<file path="config.mk">
export PLATFORM = ihp-sg13g2
export DESIGN_NAME = meas_sequencer_flat
export DESIGN_NICKNAME = d
export VERILOG_FILES = /design/src/rtl/meas_pkg.sv /design/src/rtl/meas_sequencer_if.sv /design/src/rtl/meas_timer.sv /design/src/rtl/meas_sequencer.sv /design/src/flat_wrapper.sv
export SDC_FILE = /design/constraint.sdc
export NUM_CORES = 1
export LEC_CHECK = 0
export ABC_AREA = 1
export BUFFER_PORTS_ARGS = -buffer_cell sg13g2_buf_4
export CORE_MARGIN = 25
export CORE_UTILIZATION = 55
export CTS_CLUSTER_DIAMETER = 60
export DETAILED_ROUTE_END_ITERATION = 12
export HOLD_SLACK_MARGIN = 0.05
export PLACE_DENSITY_LB_ADDON = 0.12
export SYNTH_ARGS = -nofsm -noshare
export SYNTH_HDL_FRONTEND = slang
export SYNTH_SLANG_ARGS = --single-unit
</file>
<file path="constraint.sdc">
create_clock -name clk_i -period 1.8 [get_ports clk_i]
set_clock_uncertainty 0.15 [all_clocks]
set_input_delay 0 -clock clk_i [delete_from_list [all_inputs] [get_ports clk_i]]
set_output_delay 0 -clock clk_i [all_outputs]
set_load 0.005 [all_outputs]
</file>
<file path="src/rtl/meas_pkg.sv">
// rtl/meas_pkg.sv - shared FSM encoding, result-word field offsets and helpers for meas_sequencer
package meas_pkg;

    typedef enum logic [2:0] {
        ST_IDLE,
        ST_SETTLE,
        ST_WAIT_RDY,
        ST_AUTOZERO,
        ST_INTEGRATE,
        ST_DEINT,
        ST_STORE,
        ST_NEXT
    } meas_state_e;

    localparam int CNT_LSB = 0;

    function automatic int sign_bit(input int cnt_w);
        return cnt_w;
    endfunction

    function automatic int err_bit(input int cnt_w);
        return cnt_w + 1;
    endfunction

    function automatic int vld_bit(input int cnt_w);
        return cnt_w + 2;
    endfunction

    function automatic int max3(input int a, input int b, input int c);
        int m;
        m = (a > b) ? a : b;
        return (m > c) ? m : c;
    endfunction

endpackage

</file>
<file path="src/rtl/meas_sequencer_if.sv">
// rtl/meas_sequencer_if.sv - AFE control and comparator bundle between sequencer (master) and front end
interface meas_sequencer_if #(
    parameter int NUM_CH = 4
);
    localparam int CH_W = (NUM_CH > 1) ? $clog2(NUM_CH) : 1;

    logic [CH_W-1:0] afe_sel_o;
    logic            mode_sel_o;
    logic            ref_sign_o;
    logic            afe_reset_o;
    logic            comp_i;
    logic            analog_ready_i;

    modport master (
        output afe_sel_o, mode_sel_o, ref_sign_o, afe_reset_o,
        input  comp_i, analog_ready_i
    );

    modport slave (
        input  afe_sel_o, mode_sel_o, ref_sign_o, afe_reset_o,
        output comp_i, analog_ready_i
    );
endinterface

</file>
<file path="src/rtl/meas_timer.sv">
// rtl/meas_timer.sv - loadable down-counter with zero flag for settle/auto-zero/integrate intervals
module meas_timer #(
    parameter int W = 10
) (
    input  logic         i_clk,
    input  logic         i_rst,
    input  logic         i_load,
    input  logic [W-1:0] i_load_val,
    input  logic         i_en,
    output logic         o_zero
);
    logic [W-1:0] r_cnt;

    always_ff @(posedge i_clk) begin
        if (i_rst) begin
            r_cnt <= '0;
        end else if (i_load) begin
            r_cnt <= i_load_val;
        end else if (i_en && r_cnt != '0) begin
            r_cnt <= r_cnt - 1'b1;
        end
    end

    assign o_zero = (r_cnt == '0);
endmodule

</file>
<file path="src/rtl/meas_sequencer.sv">
// rtl/meas_sequencer.sv - multi-channel dual-slope conversion sequencer with result bank and irq
// Optional MEAS_AVG_EN: average 2**AVG_LOG2 conversions per channel.
module meas_sequencer
    import meas_pkg::*;
#(
    parameter int NUM_CH      = 4,
    parameter int CNT_W       = 16,
    parameter int T_SETTLE    = 16,
    parameter int T_AZ        = 256,
    parameter int T_INT       = 1000,
    parameter int T_DEINT_MAX = 2000,
    parameter int AVG_LOG2    = 2,
    localparam int CH_W       = (NUM_CH > 1) ? $clog2(NUM_CH) : 1
) (
    input  logic              clk_i,
    input  logic              rst_i,
    input  logic              start_i,
    input  logic              continuous_i,
    input  logic [NUM_CH-1:0] chan_mask_i,
    input  logic              irq_ack_i,
    input  logic [CH_W-1:0]   rd_addr_i,
    output logic              busy_o,
    output logic              done_o,
    output logic              irq_o,
    output logic              range_error_o,
    output logic [CNT_W+2:0]  rd_data_o,
    meas_sequencer_if.master  afe
);
`ifdef MEAS_AVG_EN
    localparam int AVG_SH = AVG_LOG2;
`else
    localparam int AVG_SH = AVG_LOG2 * 0;
`endif
    localparam int ACC_W    = CNT_W + AVG_SH;
    localparam int CONV_W   = (AVG_SH > 0) ? AVG_SH : 1;
    localparam int AVG_N    = 1 << AVG_SH;
    localparam int RD_W     = CNT_W + 3;
    localparam int VLD_BIT  = vld_bit(CNT_W);
    localparam int TMR_W    = $clog2(max3(T_SETTLE, T_AZ, T_INT) + 1);

    meas_state_e       r_state, w_next;
    logic [NUM_CH-1:0] r_mask;
    logic [CH_W-1:0]   r_ch, w_first_ch, w_next_ch;
    logic              w_has_first, w_has_next;
    logic              r_busy, r_done, r_irq, r_rerr, r_pol, r_err;
    logic [CNT_W-1:0]  r_dcnt, w_conv_cnt, w_store_cnt;
    logic              w_flip, w_timeout, w_conv_err, w_deint_done, w_last_conv;
    logic [ACC_W-1:0]  r_acc;
    logic [CONV_W-1:0] r_conv;
    logic [RD_W-1:0]   r_bank [NUM_CH];
    logic [RD_W-1:0]   r_rd;
    logic              w_tmr_load, w_tmr_en, w_tmr_zero;
    logic [TMR_W-1:0]  w_tmr_val;
    logic              w_scan_start, w_scan_end;

    meas_timer #(.W(TMR_W)) u_timer (
        .i_clk      (clk_i),
        .i_rst      (rst_i),
        .i_load     (w_tmr_load),
        .i_load_val (w_tmr_val),
        .i_en       (w_tmr_en),
        .o_zero     (w_tmr_zero)
    );

    // Descending scan leaves the lowest matching index in the result.
    always_comb begin
        w_first_ch  = '0;
        w_has_first = 1'b0;
        w_next_ch   = '0;
        w_has_next  = 1'b0;
        for (int i = NUM_CH - 1; i >= 0; i--) begin
            if (chan_mask_i[i]) begin
                w_first_ch  = CH_W'(i);
                w_has_first = 1'b1;
            end
            if (r_mask[i] && i > int'(r_ch)) begin
                w_next_ch  = CH_W'(i);
                w_has_next = 1'b1;
            end
        end
    end

    assign w_flip       = (afe.comp_i != r_pol);
    assign w_timeout    = (r_dcnt == CNT_W'(T_DEINT_MAX - 1));
    assign w_deint_done = (r_state == ST_DEINT) && (w_flip || w_timeout);
    assign w_conv_err   = !w_flip && w_timeout;
    assign w_conv_cnt   = w_flip ? r_dcnt : '1;
    assign w_last_conv  = (r_conv == CONV_W'(AVG_N - 1));
    assign w_store_cnt  = r_err ? '1 : r_acc[ACC_W-1:AVG_SH];

    assign w_scan_end   = (r_state == ST_NEXT) && !w_has_next;
    assign w_scan_start = ((r_state == ST_IDLE) && start_i && w_has_first) ||
                          (w_scan_end && continuous_i && w_has_first);

    always_comb begin
        w_next     = r_state;
        w_tmr_en   = 1'b0;
        w_tmr_load = 1'b0;
        w_tmr_val  = '0;
        case (r_state)
            ST_IDLE:      if (start_i && w_has_first) w_next = ST_SETTLE;
            ST_SETTLE:    if (w_tmr_zero) w_next = ST_WAIT_RDY; else w_tmr_en = 1'b1;
            ST_WAIT_RDY:  if (afe.analog_ready_i) w_next = ST_AUTOZERO;
            ST_AUTOZERO:  if (w_tmr_zero) w_next = ST_INTEGRATE; else w_tmr_en = 1'b1;
            ST_INTEGRATE: if (w_tmr_zero) w_next = ST_DEINT; else w_tmr_en = 1'b1;
            ST_DEINT:     if (w_deint_done) w_next = w_last_conv ? ST_STORE : ST_AUTOZERO;
            ST_STORE:     w_next = ST_NEXT;
            ST_NEXT:      w_next = (w_has_next || (continuous_i && w_has_first)) ? ST_SETTLE : ST_IDLE;
            default:      w_next = ST_IDLE;
        endcase
        if (w_next != r_state) begin
            case (w_next)
                ST_SETTLE:    begin w_tmr_load = 1'b1; w_tmr_val = TMR_W'(T_SETTLE - 1); end
                ST_AUTOZERO:  begin w_tmr_load = 1'b1; w_tmr_val = TMR_W'(T_AZ - 1);     end
                ST_INTEGRATE: begin w_tmr_load = 1'b1; w_tmr_val = TMR_W'(T_INT - 1);    end
                default:      ;
            endcase
        end
    end

    always_ff @(posedge clk_i) begin
        if (rst_i) r_state <= ST_IDLE;
        else       r_state <= w_next;
    end

    always_ff @(posedge clk_i) begin
        if (rst_i) begin
            r_mask <= '0;
            r_ch   <= '0;
            r_busy <= 1'b0;
            r_done <= 1'b0;
            r_irq  <= 1'b0;
            r_rerr <= 1'b0;
            r_pol  <= 1'b0;
            r_err  <= 1'b0;
            r_dcnt <= '0;
            r_acc  <= '0;
            r_conv <= '0;
            r_rd   <= '0;
            for (int i = 0; i < NUM_CH; i++) r_bank[i] <= '0;
        end else begin
            r_done <= w_scan_end;
            // An ack landing in the done_o cycle must not swallow the new interrupt.
            if (w_scan_end)                  r_irq <= 1'b1;
            else if (irq_ack_i && !r_done)   r_irq <= 1'b0;

            if (w_scan_start) begin
                r_mask <= chan_mask_i;
                r_ch   <= w_first_ch;
                r_busy <= 1'b1;
                r_rerr <= 1'b0;
                for (int i = 0; i < NUM_CH; i++)
                    if (chan_mask_i[i]) r_bank[i][VLD_BIT] <= 1'b0;
            end else if (w_scan_end) begin
                r_busy <= 1'b0;
            end else if (r_state == ST_NEXT) begin
                r_ch <= w_next_ch;
            end

            case (r_state)
                ST_SETTLE: begin
                    r_acc  <= '0;
                    r_err  <= 1'b0;
                    r_conv <= '0;
                end
                ST_INTEGRATE: begin
                    r_dcnt <= '0;
                    if (w_tmr_zero) r_pol <= afe.comp_i;
                end
                ST_DEINT: begin
                    if (w_deint_done) begin
                        r_acc  <= r_acc + ACC_W'(w_conv_cnt);
                        r_err  <= r_err | w_conv_err;
                        r_conv <= r_conv + 1'b1;
                        r_dcnt <= '0;
                    end else begin
                        r_dcnt <= r_dcnt + 1'b1;
                    end
                end
                ST_STORE: begin
                    r_bank[r_ch] <= {1'b1, r_err, r_pol, w_store_cnt};
                    if (r_err) r_rerr <= 1'b1;
                end
                default: ;
            endcase

            r_rd <= (int'(rd_addr_i) < NUM_CH) ? r_bank[rd_addr_i] : '0;
        end
    end

    assign busy_o          = r_busy;
    assign done_o          = r_done;
    assign irq_o           = r_irq;
    assign range_error_o   = r_rerr;
    assign rd_data_o       = r_rd;
    assign afe.afe_sel_o   = r_ch;
    assign afe.mode_sel_o  = (r_state == ST_DEINT);
    assign afe.ref_sign_o  = r_pol;
    assign afe.afe_reset_o = (r_state == ST_AUTOZERO);
endmodule

</file>
<file path="src/flat_wrapper.sv">
// flat-port wrapper written by rule: the top's interface ports become plain ports
module meas_sequencer_flat import meas_pkg::*;
#(
    parameter int NUM_CH      = 4,
    parameter int CNT_W       = 16,
    parameter int T_SETTLE    = 16,
    parameter int T_AZ        = 256,
    parameter int T_INT       = 1000,
    parameter int T_DEINT_MAX = 2000,
    parameter int AVG_LOG2    = 2,
    localparam int CH_W       = (NUM_CH > 1) ? $clog2(NUM_CH) : 1
)
  (clk_i, rst_i, start_i, continuous_i, chan_mask_i, irq_ack_i, rd_addr_i, busy_o, done_o, irq_o, range_error_o, rd_data_o, afe_afe_sel_o, afe_mode_sel_o, afe_ref_sign_o, afe_afe_reset_o, afe_comp_i, afe_analog_ready_i);
  meas_sequencer_if #(.NUM_CH(NUM_CH)) afe_i ();
  input  logic clk_i;
  input  logic rst_i;
  input  logic start_i;
  input  logic continuous_i;
  input  logic [NUM_CH-1:0] chan_mask_i;
  input  logic irq_ack_i;
  input  logic [CH_W-1:0] rd_addr_i;
  output logic busy_o;
  output logic done_o;
  output logic irq_o;
  output logic range_error_o;
  output logic [CNT_W+2:0] rd_data_o;
  output wire logic [$bits(afe_i.afe_sel_o)-1:0] afe_afe_sel_o;
  output wire logic [$bits(afe_i.mode_sel_o)-1:0] afe_mode_sel_o;
  output wire logic [$bits(afe_i.ref_sign_o)-1:0] afe_ref_sign_o;
  output wire logic [$bits(afe_i.afe_reset_o)-1:0] afe_afe_reset_o;
  input wire logic [$bits(afe_i.comp_i)-1:0] afe_comp_i;
  input wire logic [$bits(afe_i.analog_ready_i)-1:0] afe_analog_ready_i;
  assign afe_afe_sel_o = afe_i.afe_sel_o;
  assign afe_mode_sel_o = afe_i.mode_sel_o;
  assign afe_ref_sign_o = afe_i.ref_sign_o;
  assign afe_afe_reset_o = afe_i.afe_reset_o;
  assign afe_i.comp_i = afe_comp_i;
  assign afe_i.analog_ready_i = afe_analog_ready_i;
  meas_sequencer #(.NUM_CH(NUM_CH), .CNT_W(CNT_W), .T_SETTLE(T_SETTLE), .T_AZ(T_AZ), .T_INT(T_INT), .T_DEINT_MAX(T_DEINT_MAX), .AVG_LOG2(AVG_LOG2)) u_core (.clk_i(clk_i), .rst_i(rst_i), .start_i(start_i), .continuous_i(continuous_i), .chan_mask_i(chan_mask_i), .irq_ack_i(irq_ack_i), .rd_addr_i(rd_addr_i), .busy_o(busy_o), .done_o(done_o), .irq_o(irq_o), .range_error_o(range_error_o), .rd_data_o(rd_data_o), .afe(afe_i));
endmodule
</file>
==> results of run 1 <==
-- synthesized netlist by cell type, drive strengths merged --
master	number	area share, %
a21o	2	0.18
a21oi	132	8.5
a221oi	5	0.51
a22oi	2	0.15
and2	7	0.45
buf	48	3.1
dfrbpq	152	52
inv	123	5.0
nand2	167	8.9
nand2b	13	0.91
nand3	26	1.7
nand3b	9	0.81
nand4	2	0.15
nor2	90	4.8
nor2b	6	0.38
nor3	27	1.7
nor4	7	0.69
o21ai	140	8.9
tiehi	1	0.051
xnor2	2	0.20
xor2	3	0.31
-- logic make-up after synthesis --
group	count (synthesis)	share of synthesized area [%]
DFF	152	52.4
xor gates and xnor gates	5	0.511
buffers and inverters	171	8.11
other	1	0.0511
and+or+nand+nor	354	20.5
AOI/OAI and AO/OA	281	18.3
-- what timing repair did --
item | 4_1_cts | 5_1_grt
pin swaps | 9 | 34
setup buffers | 63 | 35
endpoints found under the setup margin | 18 | 36
hold buffers | 24 | 0
hold endpoints to repair | 63 | 0
resized for setup | 7 | 58
-- layer usage --
metal	routed length, um	vias to the layer above	global-route usage [%]
Metal1	-	4069	-
Metal2	16000	3412	22.0
Metal3	12100	187	13.2
Metal4	1020	0	0.216
Metal5	0	-	0
-- state kept, by name, indices dropped and copies added (netlist names), 2 cells and up --
name,cells
u_core.u_timer.r_cnt,10
u_core.rd_data_o,19
u_core.r_mask,3
u_core.r_acc,16
u_core.r_bank,76
u_core.afe.afe_sel_o,2
u_core.r_dcnt,16
u_core.r_state,3
-- path summary, 6_finish.rpt --
check | slack, ps | from | end
max reg2reg | -460 | u_core.afe.ref_sign_o | u_core.r_acc[14]
min | 130 | rd_addr_i[1] | u_core.rd_data_o[0]
max | -460 | u_core.afe.ref_sign_o | u_core.r_acc[14]
min reg2reg | 140 | u_core.r_bank[2][2] | u_core.r_bank[2][2]
-- final cells by class --
class	count	area, sq um
clock buffer	50	1510
clock inverter	8	43.5
fill	1080	5880
inverter	123	717
multi-input combinational	640	5800
sequential	152	7460
tie	152	1100
timing repair buffer	312	2860
-- where the power goes --
part / total (mW) / internal, mW / switching, mW
Combinational: 1.38 / 0.600 / 0.776
Sequential: 4.84 / 4.78 / 0.0623
Clock: 3.81 / 2.65 / 1.16
-- tightest hold or removal path, cell delays in order --
cell           delay (ps)
dlygate4sd3_1         350
buf_4                 110
a21oi_1                40
o21ai_1                40
a21oi_1                60
-- stage by stage --
step / util (%) / area (sq um)
2_1_floorplan: - / 15300
3_3_place_gp: 66.4 / 16800
3_5_place_dp: 66.4 / 16800
4_1_cts: 75.9 / 19300
5_1_grt: 76.8 / 19500
6_report: 76.8 / 19500
==> metrics, run 1 <==
status=finished with violations; failing checks=fanout limit, setup timing; Post-DRT Antenna Nets=0; Tot GR Track Use=8.62%; Inst Count DP=1,293; maxcap violations=0; Mapped Area=14,200 sq um; Max clock buf depth=3; Final Max Slew Viols=0; core area=25,400 sq um; Worst-Skew Late Latency=380 ps; area delta synth->final=37.3%; largest net degree at the start of global routing=17; vias in the first global route=7,625; Num CTS Buffers=49; Req. time, crit path=1900 ps; pwr/cell area=514 nW/um^2; DP Worst Slack=-213 ps; Distinct cells, synth=31; most frequent cells in the layout=buf_1, tiehi, dfrbpq_1; count of input and output buffers=40; max-fanout violation count=1; CP max-delay cell=dfrbpq_2; worst setup margin=-459 ps; die height=211 um; most common cell after layout, fill and taps aside=buf_1; CTS root buf=buf_8; Die Wd=211 um; CP max FO=4; share of cells above drive strength 1=14.8%; Hold Crit Depth=5; final setup vio count=20; CP Launch Type=flop; CTS H-tree lvls=5; Die ar.=44,400 sq um; Via-to-Cell Ratio=5.34; final setup TNS=-5210 ps; RSZ-0062 raised after global routing=yes; I/O pins=41; DP Wirelength=19.7 mm; synthesis warning total=1; worst slew pin tran=444 ps; final cell count without fillers=1,437; most frequent CP cell=nand2_2; CP endpoint kind=flop; Crit path depth=25; worst hold slack=131 ps; Achievable Freq=443 MHz; Slew HR=82.3%; cell family contributing the most delay on the critical path=simple AND/OR/NAND/NOR gates; CTS tree=built; min cycle time layout=2260 ps; Final period util=125%; grt total ovfl=0; worst path bufs/invs=3; Starting Density=56.0%; first-pass GRT wire length=46.2 mm; Reg2Reg Depth=25; Final Hold Vio Count=0; CTS Sinks=152; DR WL/cell=20.3 um; Static Leak=506 nW; Via Count=7,668; worst setup path class=flop to flop; 1st-iter DRT viols=451; register clock-pin slew on the reported worst setup and hold paths=30 ps; CP peak stage delay=220 ps; Post-Syn Area per Cell=14.7 sq um; Post-Route WL=29.1 mm; antenna violations before repair=0; maximum VDD drop=0.0161 V; Initial DRT Pass Iterations=5; Final Power=10.0 mW; Well Taps=0; crit path DAT=2360 ps; GP Congestion=0.491; cell count after synthesis=964; fin nets=1,443; HP Class=input pin to flop; Rows=42; DRC viols=0; sequential fraction of the synthesis area=52.4%; ant diodes=0; FF+latch count, synth=152
No activity file was read; power rests on OpenSTA's default activity.
==> run 2, diff against run 1 <==
--- a/config.mk
+++ b/config.mk
@@ -5,7 +5,6 @@
 export SDC_FILE = /design/constraint.sdc
 export NUM_CORES = 1
 export LEC_CHECK = 0
-export ABC_AREA = 1
 export BUFFER_PORTS_ARGS = -buffer_cell sg13g2_buf_4
 export CORE_MARGIN = 25
 export CORE_UTILIZATION = 55
==> metrics, run 2 <==
DP Wirelength=22.8 mm (+16%); die height=220 um (+4.4%); Final period util=123% (-2.7 points); CP peak stage delay=210 ps (about the same); Slew HR=87.7% (+5.4 points); CTS Sinks=152 (unchanged); DRC viols=0 (unchanged); Seq. cell area=7450 sq um (about the same); most frequent CP cell=a22oi_1; sequential fraction of the synthesis area=46.8% (-5.6 points); min cycle time layout=2210 ps (-48.3 ps); top-count cell post-synth=dfrbpq_1; area of the multi-input gates=7520 sq um (+30%); status=finished with violations; Via Count=8,033 (+4.8%); post-synth top area cell=dfrbpq_1; Comb pwr share=13.6% (about the same); most frequent cells in the layout=buf_1, tiehi, dfrbpq_1; fillers=1,283 (+19%); Biggest register=u_core.r_bank; Num CTS Buffers=49 (unchanged); Final Max Slew Viols=0 (unchanged); grt total ovfl=0 (unchanged); Post-DRT Antenna Nets=0 (unchanged); Max clock buf depth=3 (unchanged); CP endpoint kind=flop; synthesis warning total=1 (unchanged); Synth Flop Type=dfrbpq_1; Static Leak=594 nW (+17%); fin nets=1,419 (-1.7%); RSZ-0062 raised after global routing=yes; DP Worst Slack=-436 ps (-223 ps); Post-Route WL=31.3 mm (+7.6%); Crit path depth=14 (-44%); worst setup margin=-410 ps (+48.3 ps); CP max-delay cell=nand4_1; max-fanout violation count=1 (unchanged); Rows=44 (+4.8%); cell family contributing the most delay on the critical path=compound AO/OA/AOI/OAI gates; cell count after synthesis=982 (+1.9%); HP Class=input pin to flop; count of input and output buffers=40 (unchanged); list of most frequent post-synthesis cells=dfrbpq_1, o21ai_1, nor2_1, a21oi_1; I/O pins=41 (unchanged); Req. time, crit path=1870 ps (-30 ps); area delta synth->final=30.9%; Post-Syn Area per Cell=16.2 sq um (+9.9%); Die Wd=220 um (+4.4%); ant diodes=0 (unchanged); CTS root buf=buf_8; worst slew pin tran=309 ps (-135 ps); CP cell instances=buf_1, xor2_1, buf_8, o21ai_1, a21o_1, nand2_2, a22oi_1, nand4_1, a22oi_1, buf_2, mux2_1, nor4_2, nand2_1, a221oi_1; largest net degree at the start of global routing=17 (unchanged); Sw Ratio=19.6% (-0.32 points); sequential share of power=48.0% (-0.3 points); Mapped Area=15,900 sq um (+12%); core area=28,200 sq um (+11%); switching pwr=1.95 mW (-2.0%); Distinct cells, synth=36 (+16%); max FFs per register=76 (unchanged); Starting Density=56.4% (+0.46 points); dominant cells by area after synthesis=dfrbpq_1, o21ai_1, nand3b_1; Tot GR Track Use=8.67% (+0.058 points); worst hold slack=115 ps (-15.1 ps); maxcap violations=0 (unchanged); first-pass GRT wire length=50.2 mm (+8.7%); Die ar.=48,400 sq um (+9.1%); Reg2Reg Depth=14 (-44%); crit path DAT=2280 ps (-80 ps); CP startpoint=u_core.afe.ref_sign_o; CTS tree=built; cell internal pwr=8.03 mW (about the same); FF+latch count, synth=152 (unchanged); share of cells above drive strength 1=12.0% (-2.9 points); CP Launch Type=flop; worst setup path class=flop to flop; most common cell after layout, fill and taps aside=buf_1; Initial DRT Pass Iterations=5 (unchanged); setup slack, reg-to-reg=-410 ps (+50 ps); DR WL/cell=22.2 um (+9.4%); failing checks=fanout limit, setup timing; worst path bufs/invs=3 (unchanged); Final Hold Vio Count=0 (unchanged); vias in the first global route=8,090 (+6.1%); RR Endpoint=u_core.r_acc[13]; pwr/cell area=480 nW/um^2 (-6.7%); Setup crit end=u_core.r_acc[13]; maximum VDD drop=0.00775 V (-52%); Via-to-Cell Ratio=5.69 (+6.5%); Worst-Skew Late Latency=370 ps (about the same); share of the synthesized area in the top cell type=46.8% (-5.6 points); Achievable Freq=452 MHz (+2.2%); Clk pwr share=38.4% (+0.4 points); Well Taps=0 (unchanged); register clock-pin slew on the reported worst setup and hold paths=30 ps (about the same); CP max FO=6 (+2); 1st-iter DRT viols=488 (+8.2%); GP Congestion=0.482 (-1.8%); hold path startpoint=chan_mask_i[0]; antenna violations before repair=0 (unchanged); final setup vio count=22 (+10%); CTS H-tree lvls=5 (unchanged); FF-to-FF Start=u_core.afe.ref_sign_o
==> run 2: cell types whose count changed after synthesis, moves of 15 or more <==
cell and delta:
a21oi_1 -50, a22oi_1 +15, buf_1 +35, buf_2 +17, inv_1 -78, mux2_1 +19
mux4_1 +19, nand2_1 -104, nand2_2 -15, nand3b_1 +66, nor2b_1 +37
==> run 2: cell families after synthesis <==
logic type,after synthesis,synth area share (%)
buffers and inverters,139,6.66
AO/OA/AOI/OAI,248,15.0
AND/OR/NAND/NOR,390,23.5
other,1,0.0456
multiplexers,38,6.72
flip-flops,152,46.8
XOR/XNOR,14,1.28
==> run 2: worst min path at each step <==
| stage | cells past startpoint | end | slack (ps) |
|---|---|---|---|
| floorplan | 2 | u_core.afe.ref_sign_o | -40 |
| global placement | 2 | u_core.u_timer.r_cnt[1] | 8 |
| detailed placement | 2 | u_core.u_timer.r_cnt[1] | 10 |
| CTS | 4 | u_core.r_bank[0][18] | 60 |
| global route | 4 | u_core.r_bank[0][18] | 80 |
| finish | 4 | u_core.r_bank[0][18] | 120 |
==> run 2: worst register-to-register path, stage delays in order (launching register included) <==
cell and delay (ps):
dfrbpq_2 190, buf_1 70, xor2_1 120, buf_8 100, o21ai_1 100, a21o_1 140
nand2_2 70, a22oi_1 120, nand4_1 210, a22oi_1 130, buf_2 130, mux2_1 180
nor4_2 130, nand2_1 80, a221oi_1 130
==> run 2: power by group through the flow <==
stage	sequential, mW	combinational, mW	clock, mW
2_1_floorplan	4.82	0.823	0
3_3_place_gp	4.83	1.09	0
3_5_place_dp	4.83	1.13	0
4_1_cts	4.79	1.29	3.87
5_1_grt	4.80	1.46	4.05
6_report	4.79	1.35	3.83
==> run 2: repair_timing <==
item	4_1_cts	5_1_grt
setup buffers	26	11
hold buffers	16	0
hold endpoints to repair	78	0
resized for setup	22	16
pin swaps	23	7
setup endpoints to repair	25	38
==> run 2: final cells by class <==
| cell class | count | share of cell area [%] |
|---|---|---|
| multi-input cells | 690 | 36.1 |
| flip-flops and latches | 152 | 35.8 |
| repair buffers | 323 | 14.2 |
| clock buffers | 50 | 7.26 |
| tie cells | 152 | 5.30 |
| inverters | 38 | 1.06 |
| clock inverters | 8 | 0.209 |
==> run 2: metrics by stage <==
step / cells / area [sq um] / power (mW) / setup TNS [ps] / util, %
4_1_cts: 1403 / 20700 / 9.94 / -4780 / 73.4
3_3_place_gp: 1303 / 18600 / 5.92 / -4340 / 65.9
3_5_place_dp: 1303 / 18600 / 5.96 / -5680 / 65.9
6_report: 1413 / 20800 / 9.98 / -5620 / 73.8
2_1_floorplan: 1133 / 17000 / 5.64 / -2810 / -
5_1_grt: 1413 / 20800 / 10.3 / -8990 / 73.8
==> run 2: layer usage <==
metal	share of wire, %	wire length (um)	global-route usage, %
Metal2	55	17300	22.4
Metal3	42	13100	13.2
Metal4	3.0	943	0.137
Metal5	0	0	0
==> run 3, diff against run 2 <==
--- a/config.mk
+++ b/config.mk
@@ -6,7 +6,7 @@
 export NUM_CORES = 1
 export LEC_CHECK = 0
 export BUFFER_PORTS_ARGS = -buffer_cell sg13g2_buf_4
-export CORE_MARGIN = 25
+export CORE_MARGIN = 22
 export CORE_UTILIZATION = 55
 export CTS_CLUSTER_DIAMETER = 60
 export DETAILED_ROUTE_END_ITERATION = 12
==> metrics, run 3 (synthesis results as in run 2) <==
Slew HR=87.3% (-0.34 points); Tot GR Track Use=9.27% (+0.59 points); Starting Density=56.3% (-0.16 points); DP Wirelength=23.1 mm (+1.5%); Num CTS Buffers=49 (unchanged); area delta synth->final=31.0%; GP Congestion=0.472 (-2.0%); status=finished with violations; fin nets=1,428 (+0.63%); crit path DAT=2300 ps (+20 ps); Biggest register=u_core.r_bank; Well Taps=0 (unchanged); Via-to-Cell Ratio=5.67 (-0.19%); fin area=20,800 sq um (+0.12%); Sw Ratio=19.1% (-0.48 points); Rows=44 (unchanged); Static Leak=588 nW (-0.95%); most common cell after layout, fill and taps aside=buf_1; pwr/cell area=474 nW/um^2 (-1.2%); Post-DRT Antenna Nets=0 (unchanged); worst setup margin=-413 ps (-3.13 ps); CTS root buf=buf_8; count of input and output buffers=40 (unchanged); sequential share of power=48.5% (+0.5 points); Max clock buf depth=3 (unchanged); DR WL/cell=22.2 um (about the same); CTS H-tree lvls=5 (unchanged); die height=214 um (-2.7%); CTS Sinks=152 (unchanged); CP Launch Type=flop; worst setup path class=flop to flop; Via Count=8,069 (+0.45%); Die Wd=214 um (-2.7%); CP endpoint kind=flop; worst hold slack=88.3 ps (-27.2 ps); max-fanout violation count=1 (unchanged); switching pwr=1.89 mW (-3.5%); Req. time, crit path=1890 ps (+20 ps); largest net degree at the start of global routing=17 (unchanged); final setup vio count=24 (+9.1%); first-pass GRT wire length=50.3 mm (+0.30%); Comb pwr share=12.8% (-0.8 points); maximum VDD drop=0.0211 V (+170%); CP max FO=4 (-2); maxcap violations=0 (unchanged); register clock-pin slew on the reported worst setup and hold paths=30 ps (about the same); CTS tree=built; Metal3 routed WL=13.3 mm (+1.3%); Initial DRT Pass Iterations=4 (-1); RSZ-0062 raised after global routing=yes; worst slew pin tran=318 ps (+8.50 ps); Placement Cell Area=18,600 sq um (+0.26%); min cycle time layout=2210 ps (+3.13 ps); most frequent cells in the layout=buf_1, tiehi, dfrbpq_1; core area=28,300 sq um (+0.28%); failing checks=fanout limit, setup timing; Die ar.=45,800 sq um (-5.4%); Post-Route WL=31.5 mm (+0.54%); Final Hold Vio Count=0 (unchanged); Metal2 WL=17.5 mm (+1.1%); vias in the first global route=8,126 (+0.44%); cell internal pwr=7.99 mW (-0.47%); final setup TNS=-5330 ps (+289 ps); WL Metal4=751 um (-20%); HP Class=input pin to flop; Final Power=9.88 mW (-1.1%); antenna violations before repair=0 (unchanged); Worst-Skew Late Latency=370 ps (about the same); max FFs per register=76 (unchanged); Achievable Freq=452 MHz (-0.14%); Final Max Slew Viols=0 (unchanged); final core occ=73.7% (-0.12 points); 1st-iter DRT viols=440 (-9.8%); DRC viols=0 (unchanged); Clk pwr share=38.7% (+0.3 points); Final period util=123% (+0.17 points); grt total ovfl=0 (unchanged); I/O pins=41 (unchanged); fillers=1,329 (+3.6%); share of cells above drive strength 1=11.7% (-0.29 points); ant diodes=0 (unchanged)
run 3: final cells by class:
cell class	instances	area (sq um)	share of cell area [%]
clock buffers	50	1510	7.25
clock inverters	8	43.5	0.209
flip-flops and latches	152	7450	35.8
repair buffers	332	3000	14.4
inverters	38	212	1.02
tie cells	152	1100	5.30
multi-input cells	690	7520	36.1
run 3: metal layers:
metal   vias to the layer above  global-route usage [%]  share of wire [%]
Metal5                        -                       0              0.022
Metal1                     4310                       -                  -
Metal2                     3603                    24.0                 56
Metal4                        3                  0.0980                2.4
Metal3                      153                    14.2                 42
run 3: per-stage QoR:
stage | setup WS, ps | cells
3_3_place_gp | -344 | 1313
5_1_grt | -570 | 1422
2_1_floorplan | -298 | 1133
4_1_cts | -309 | 1416
3_5_place_dp | -397 | 1313
6_report | -413 | 1422
run 3: worst max-delay path, cell delays in order, from the launching register on:
cell,delay (ps)
dfrbpq_2,190
xnor2_1,110
buf_2,90
a221oi_1,210
a21o_1,140
nand2_2,70
a22oi_1,120
nand4_1,210
a22oi_1,170
buf_1,120
buf_2,80
a22oi_1,90
mux2_1,180
a21oi_2,60
nand3b_1,100
run 3: final timing paths:
kind | startpoint | cells past startpoint | to | slack (ps)
setup / recovery | u_core.afe.ref_sign_o | 14 | u_core.r_acc[14] | -410
hold / removal | chan_mask_i[2] | 4 | u_core.r_mask[2] | 90
setup reg to reg | u_core.afe.ref_sign_o | 14 | u_core.r_acc[14] | -410
hold reg to reg | u_core.r_bank[3][1] | 2 | u_core.r_bank[3][1] | 150
run 3: power groups by stage:
stage                     registers, mW  clock network (mW)  logic [mW]
after floorplan                    4.82                   0       0.823
after global placement             4.82                   0        1.13
after detailed placement           4.83                   0        1.16
after CTS                          4.79                3.86        1.21
after global routing               4.80                4.01        1.40
final                              4.79                3.82        1.27
run 3: repair_timing:
| item | CTS | global route |
|---|---|---|
| hold buffers | 14 | 0 |
| setup buffers | 31 | 20 |
| resized for setup | 24 | 19 |
| endpoints found under the setup margin | 25 | 58 |
| pin swaps | 13 | 26 |
| endpoints found under the hold margin | 77 | 0 |
